[src/rtl/gcd_pkg.sv]
// Shared definitions for the two-client GCD core arbiter: FSM state encoding
// and default operand/result widths.
package gcd_pkg;

  localparam int OPW_DEF = 8;
  localparam int RW_DEF  = 7;

  typedef enum logic [1:0] {
    IDLE    = 2'd0,
    ISSUE   = 2'd1,
    RELEASE = 2'd2,
    RESPOND = 2'd3
  } state_e;

endpackage

[src/rtl/gcd_arbiter_rr_arb2.sv]
// Two-way round-robin grant: combinational pick from the current requests,
// with a registered last-granted pointer that the owner updates on completion.
module rr_arb2
  import gcd_pkg::*;
(
  input  logic       clk,
  input  logic       reset,
  input  logic [1:0] req,
  input  logic       upd,
  input  logic       upd_idx,
  output logic       gnt_idx,
  output logic       gnt_any
);

  logic last_q, last_d;

  always_comb begin
    last_d = last_q;
    if (upd) last_d = upd_idx;
  end

  // Pointer starts at client 1 so client 0 wins the first tie.
  always_ff @(posedge clk or posedge reset) begin
    if (reset) last_q <= 1'b1;
    else       last_q <= last_d;
  end

  always_comb begin
    gnt_any = |req;
    if (&req) gnt_idx = ~last_q;
    else      gnt_idx = req[1];
  end

endmodule

[src/rtl/gcd_arbiter.sv]
// Shares one 4-phase GCD core between two 4-phase clients; operands and the
// result are latched so every output comes straight from a flop.
module gcd_arbiter
  import gcd_pkg::*;
#(
  parameter int OPW = OPW_DEF,
  parameter int RW  = RW_DEF
) (
  input  logic             clk,
  input  logic             reset,
  input  logic             req0,
  input  logic             req1,
  input  logic [2*OPW-1:0] ab0,
  input  logic [2*OPW-1:0] ab1,
  output logic             ack0,
  output logic             ack1,
  output logic [RW-1:0]    c_out,
  output logic             core_req,
  output logic [2*OPW-1:0] core_ab,
  input  logic             core_ack,
  input  logic [RW-1:0]    core_c,
  output logic             busy,
  output logic             grant
);

  state_e             state_q, state_d;
  logic               grant_q, grant_d;
  logic [2*OPW-1:0]   core_ab_q, core_ab_d;
  logic [RW-1:0]      c_out_q, c_out_d;
  logic               core_req_q, core_req_d;
  logic [1:0]         ack_q, ack_d;
  logic               busy_q, busy_d;

  logic [1:0]         req;
  logic               arb_idx, arb_any, arb_upd;

  assign req = {req1, req0};

  rr_arb2 u_arb (
    .clk     (clk),
    .reset   (reset),
    .req     (req),
    .upd     (arb_upd),
    .upd_idx (grant_q),
    .gnt_idx (arb_idx),
    .gnt_any (arb_any)
  );

  always_comb begin
    state_d    = state_q;
    grant_d    = grant_q;
    core_ab_d  = core_ab_q;
    c_out_d    = c_out_q;
    core_req_d = core_req_q;
    ack_d      = ack_q;
    arb_upd    = 1'b0;
    case (state_q)
      IDLE: begin
        // A core still acking a previous (possibly aborted) request blocks issue.
        if (arb_any && !core_ack) begin
          state_d    = ISSUE;
          grant_d    = arb_idx;
          core_ab_d  = arb_idx ? ab1 : ab0;
          core_req_d = 1'b1;
        end
      end
      ISSUE: begin
        if (core_ack) begin
          state_d    = RELEASE;
          c_out_d    = core_c;
          core_req_d = 1'b0;
        end
      end
      RELEASE: begin
        if (!core_ack) begin
          state_d = RESPOND;
          ack_d   = grant_q ? 2'b10 : 2'b01;
        end
      end
      RESPOND: begin
        if (!req[grant_q]) begin
          state_d = IDLE;
          ack_d   = 2'b00;
          arb_upd = 1'b1;
        end
      end
      default: state_d = IDLE;
    endcase
    busy_d = (state_d != IDLE);
  end

  always_ff @(posedge clk or posedge reset) begin
    if (reset) begin
      state_q    <= IDLE;
      grant_q    <= 1'b0;
      core_ab_q  <= '0;
      c_out_q    <= '0;
      core_req_q <= 1'b0;
      ack_q      <= 2'b00;
      busy_q     <= 1'b0;
    end else begin
      state_q    <= state_d;
      grant_q    <= grant_d;
      core_ab_q  <= core_ab_d;
      c_out_q    <= c_out_d;
      core_req_q <= core_req_d;
      ack_q      <= ack_d;
      busy_q     <= busy_d;
    end
  end

  assign ack0     = ack_q[0];
  assign ack1     = ack_q[1];
  assign c_out    = c_out_q;
  assign core_req = core_req_q;
  assign core_ab  = core_ab_q;
  assign busy     = busy_q;
  assign grant    = grant_q;

endmodule

[config.mk]
export PLATFORM = ihp-sg13g2
export DESIGN_NAME = gcd_arbiter
export DESIGN_NICKNAME = d
export VERILOG_FILES = /design/src/rtl/gcd_pkg.sv /design/src/rtl/gcd_arbiter_rr_arb2.sv /design/src/rtl/gcd_arbiter.sv
export SDC_FILE = /design/constraint.sdc
export NUM_CORES = 1
export LEC_CHECK = 0
export ABC_CLOCK_PERIOD_IN_PS = 1200
export BUFFER_PORTS_ARGS = -buffer_cell sg13g2_buf_2
export CAP_MARGIN = 20
export CORE_MARGIN = 20
export CORE_UTILIZATION = 45
export CTS_CLUSTER_SIZE = 7
export DETAILED_ROUTE_END_ITERATION = 10
export PLACE_DENSITY = 0.76
export SYNTH_ARGS = -nofsm -noshare
export SYNTH_HDL_FRONTEND = slang
export SYNTH_SLANG_ARGS = --single-unit
[constraint.sdc]
create_clock -name clk -period 1.2 [get_ports clk]
set_input_delay 0.24 -clock clk [delete_from_list [all_inputs] [get_ports clk]]
set_output_delay 0.24 -clock clk [all_outputs]
set_load 0.02 [all_outputs]
==> tab_implementation.tex <==
\begin{tabular}{lr}
\hline
Metric & Value \\
\hline
\multicolumn{2}{l}{\textbf{Outcome}} \\
\quad Outcome & completed \\
\multicolumn{2}{l}{\textbf{Clock network}} \\
\quad Clock tree root driver cell & sg13g2\_buf\_4 \\
\quad Clock insertion delay at the later pin of the skew report & 0.21 ns \\
\quad TritonCTS clock tree & done \\
\quad Hold Buf Count CTS & 0 \\
\quad Post-CTS sizing & 0 \\
\quad Post-CTS setup buffer count & 0 \\
\quad Clk sinks & 31 \\
\quad Clock-pin slew reported for the worst setup and hold paths after clock tree synthesis & 0.04 ns \\
\quad TritonCTS Buffers & 9 \\
\quad CTS Buffer Depth & 2 \\
\quad H-tree depth reported by CTS & 3 \\
\multicolumn{2}{l}{\textbf{Floorplanning}} \\
\quad Die height & around 120 µm \\
\quad Effective utilization at floorplan & 46.9\% \\
\quad Horiz. Die Dim & around 120 µm \\
\quad Core area & about 5900 µm² \\
\quad I/O Pins & 72 \\
\quad Tapcells inserted & 0 \\
\quad \# rows & 20 \\
\quad Die footprint & 14,000 µm² \\
\multicolumn{2}{l}{\textbf{Power}} \\
\quad Combinational share of power & 31.5\% \\
\quad Leakage dissipation & approximately 170 nW \\
\quad Power Dens Cells & roughly 1100 nW/µm² \\
\quad Clock network fraction of design power & 12.6\% \\
\quad Switching share of power & 27.8\% \\
\quad Proportion of power drawn by flip-flops and latches & 55.9\% \\
\quad Maximum resistive drop on vdd & 6.95 mV \\
\quad Design internal power & 2.90 mW \\
\quad Switch Pwr & roughly 1.1 mW \\
\multicolumn{2}{l}{\textbf{Worst setup path}} \\
\quad Data arrival time of the critical path & 1.12 ns \\
\quad Required arrival time at the worst endpoint & $\sim$1.3 ns \\
\quad Worst setup SP type & flop \\
\quad Start-to-end type of the worst setup path & reg2reg \\
\quad Capturing element type of the critical path & flop \\
\quad Highest net fanout along the worst path & 8 \\
\multicolumn{2}{l}{\textbf{Placed design}} \\
\quad Dpl hpwl & 5090 µm \\
\quad Weighted congestion reported at the end of routability-driven placement & 0.581 \\
\quad Total placed instance area & 3370 µm² \\
\quad Number of I/O port buffers & 71 \\
\multicolumn{2}{l}{\textbf{Final layout}} \\
\quad Layout Cell Area excl Fill & 3510 µm² \\
\quad Core utilization of the finished layout & 59.3\% \\
\quad Layout Area Growth over Synthesis & 26.4\% \\
\quad Antenna diode count & 0 \\
\quad Layout cell share with drive strength beyond 1 & 35.3\% \\
\quad Total Nets Final & approximately 280 \\
\multicolumn{2}{l}{\textbf{Synthesis}} \\
\quad Largest cells by area after synthesis & sg13g2\_dfrbpq\_1 55\%, sg13g2\_a221oi\_1 8.9\%, sg13g2\_inv\_1 7.1\% \\
\quad Top-area cell type share of the netlist area & 54.7\% \\
\quad Cell with the most instances after synthesis & sg13g2\_inv\_1 \\
\quad Flip-flop cell with the highest count after synthesis & sg13g2\_dfrbpq\_1 \\
\quad Yosys warnings & 1 \\
\quad Mean Syn Cell Area & 18.3 µm² \\
\quad Leading area contributor after synthesis & sg13g2\_dfrbpq\_1 \\
\quad Number of instances in the synthesized netlist & roughly 150 \\
\quad Post-synthesis sequential area ratio & roughly 55\% \\
\quad Unique cell type count in the Yosys netlist & 22 \\
\quad Synthesized area & 2770 µm² \\
\quad Post-Syn Nets & 196 \\
\quad Register bit count reported by yosys & 31 \\
\quad Synth cell count leaders & 36 x sg13g2\_inv\_1, 31 x sg13g2\_dfrbpq\_1, 18 x sg13g2\_a21oi\_1, 17 x sg13g2\_a221oi\_1, 9 x sg13g2\_mux2\_1 \\
\multicolumn{2}{l}{\textbf{STA}} \\
\quad Final setup violation count & 0 \\
\quad Final-report hold violation count & 0 \\
\quad Final critical-path required period & 1.05 ns \\
\quad Fmax achieved & 953 MHz \\
\quad Worst clock skew & 0.00368 ns \\
\quad Max-fanout violation count & 0 \\
\quad Setup repair after global routing missed its margin & false \\
\quad Slew at the pin with the worst max-slew slack & 0.220 ns \\
\quad Worst-case headroom to the max-slew limit & 91.2\% \\
\quad Summed negative setup slack over all endpoints & 0 ns \\
\quad Max Slew Vio Count & 0 \\
\quad Share of the clock period used by the worst path & 87.5\% \\
\multicolumn{2}{l}{\textbf{GRT}} \\
\quad Initial antenna violation count & 0 \\
\quad First-pass GRT wire length & slightly above 9000 µm \\
\quad Largest net degree at the start of global routing & 9 \\
\quad Number of global-route vias before repair & approximately 1,400 \\
\quad Overflow left after global routing & 0 \\
\quad Global Route Usage Sum & 6.18\% \\
\multicolumn{2}{l}{\textbf{Drt}} \\
\quad DRC & 0 \\
\quad Routed Metal3 length & 2750 µm \\
\quad Total wire length after detailed routing & between 6000 and 7000 µm \\
\quad Wirelength per Cell & between 20 and 30 µm \\
\quad Count of vias placed by the detailed router & 1,318 \\
\quad Average via count per standard cell & 5.54 \\
\quad Detailed Routing Iterations Pass 1 & 4 \\
\quad Antenna violation net count after detailed routing & 0 \\
\quad Count of routing violations after the opening detailed-route iteration & between 40 and 50 \\
\quad Metal2 wire length & 3350 µm \\
\quad WL Metal4 & 66 µm \\
\multicolumn{2}{l}{\textbf{Run}} \\
\quad Max cap viols & 0 \\
\multicolumn{2}{l}{\textbf{Worst hold path}} \\
\quad Class of the tightest hold or removal check & in2reg \\
\hline
\end{tabular}
-- power groups by stage --
stage	clock, mW	sequential [mW]	combinational (mW)
after global placement	0	2.26	1.26
final	0.504	2.25	1.27
after detailed placement	0	2.26	1.28
after global routing	0.556	2.28	1.37
after CTS	0.515	2.25	1.28
after floorplan	0	2.47	0.580
-- path summary, 6_finish.rpt --
check	startpoint	endpoint	slack, ns	depth (start not counted)
max	state_q[0]	core_ab[12]	0.15	5
min	ab1[9]	core_ab[9]	0.20	3
max reg2reg	state_q[0]	core_ab[12]	0.15	5
min reg2reg	core_ab[9]	core_ab[9]	0.29	2
max in group asynchronous	reset	core_ab[15]	0.52	3
min in group asynchronous	reset	c_out[6]	0.39	2
-- metal layers --
metal | vias to the layer above | track usage, % | part of all wire (%)
Metal1 | 715 | - | -
Metal5 | - | 0 | 0
Metal2 | 593 | 15.7 | 54
Metal3 | 10 | 9.75 | 45
Metal4 | 0 | 0 | 1.1
-- through the flow --
| step | hold slack [ns] | instances | total power [mW] | setup WS [ns] |
|---|---|---|---|---|
| 3_3_place_gp | 0.277 | 228 | 3.51 | 0.127 |
| 3_5_place_dp | 0.280 | 228 | 3.54 | 0.0671 |
| 2_1_floorplan | 0.288 | 152 | 3.05 | 0.216 |
| 6_report | 0.199 | 238 | 4.02 | 0.150 |
| 5_1_grt | 0.188 | 238 | 4.21 | 0.0578 |
| 4_1_cts | 0.195 | 238 | 4.05 | 0.149 |
-- placed cells by master (no fill, tap or decap), types with 2 or more instances in the layout --
master | synthesis | final
sg13g2_a21oi_1 | 18 | 18
sg13g2_a221oi_1 | 17 | 17
sg13g2_a22oi_1 | 3 | 3
sg13g2_and2_1 | 2 | 2
sg13g2_and3_1 | 2 | 2
sg13g2_buf_1 | 2 | 13
sg13g2_buf_2 | 4 | 72
sg13g2_buf_4 | 0 | 10
sg13g2_dfrbpq_1 | 31 | 31
sg13g2_inv_1 | 36 | 37
sg13g2_mux2_1 | 9 | 9
sg13g2_nand2_1 | 3 | 3
sg13g2_nand3b_1 | 2 | 2
sg13g2_nor2_1 | 3 | 3
sg13g2_nor2b_1 | 3 | 3
sg13g2_o21ai_1 | 7 | 7
-- sequential cells by signal (all words and copies together), names as in the netlist --
| register | flops |
|---|---|
| core_ab | 16 |
| ack_q | 2 |
| state_q | 2 |
| core_req | 1 |
| u_arb.last_q | 1 |
| grant | 1 |
| c_out | 7 |
| busy | 1 |
-- worst max-delay path, stage by stage, from the launching register on --
cell,delay (ns)
sg13g2_dfrbpq_1,0.23
sg13g2_nor3_2,0.15
sg13g2_buf_1,0.13
sg13g2_buf_1,0.18
sg13g2_a21oi_1,0.10
sg13g2_a221oi_1,0.10
-- cell type report --
class | instances | area, µm²
multi-input combinational | 74 | 869
inverter | 36 | 196
clock buffer | 9 | 131
timing repair buffer | 87 | 786
sequential | 31 | 1520
fill | 339 | 2410
clock inverter | 1 | 5.44
-- kinds of logic (layout without fill, tap and decap cells) --
logic type,Yosys count,in the layout,share of synthesized area [%]
multiplexers,9,9,5.89
AO/OA/AOI/OAI,46,46,18.7
buffers and inverters,47,133,13.9
flip-flops,31,31,54.7
AND/OR/NAND/NOR,19,19,6.74
(Power assumes the default switching activity.)
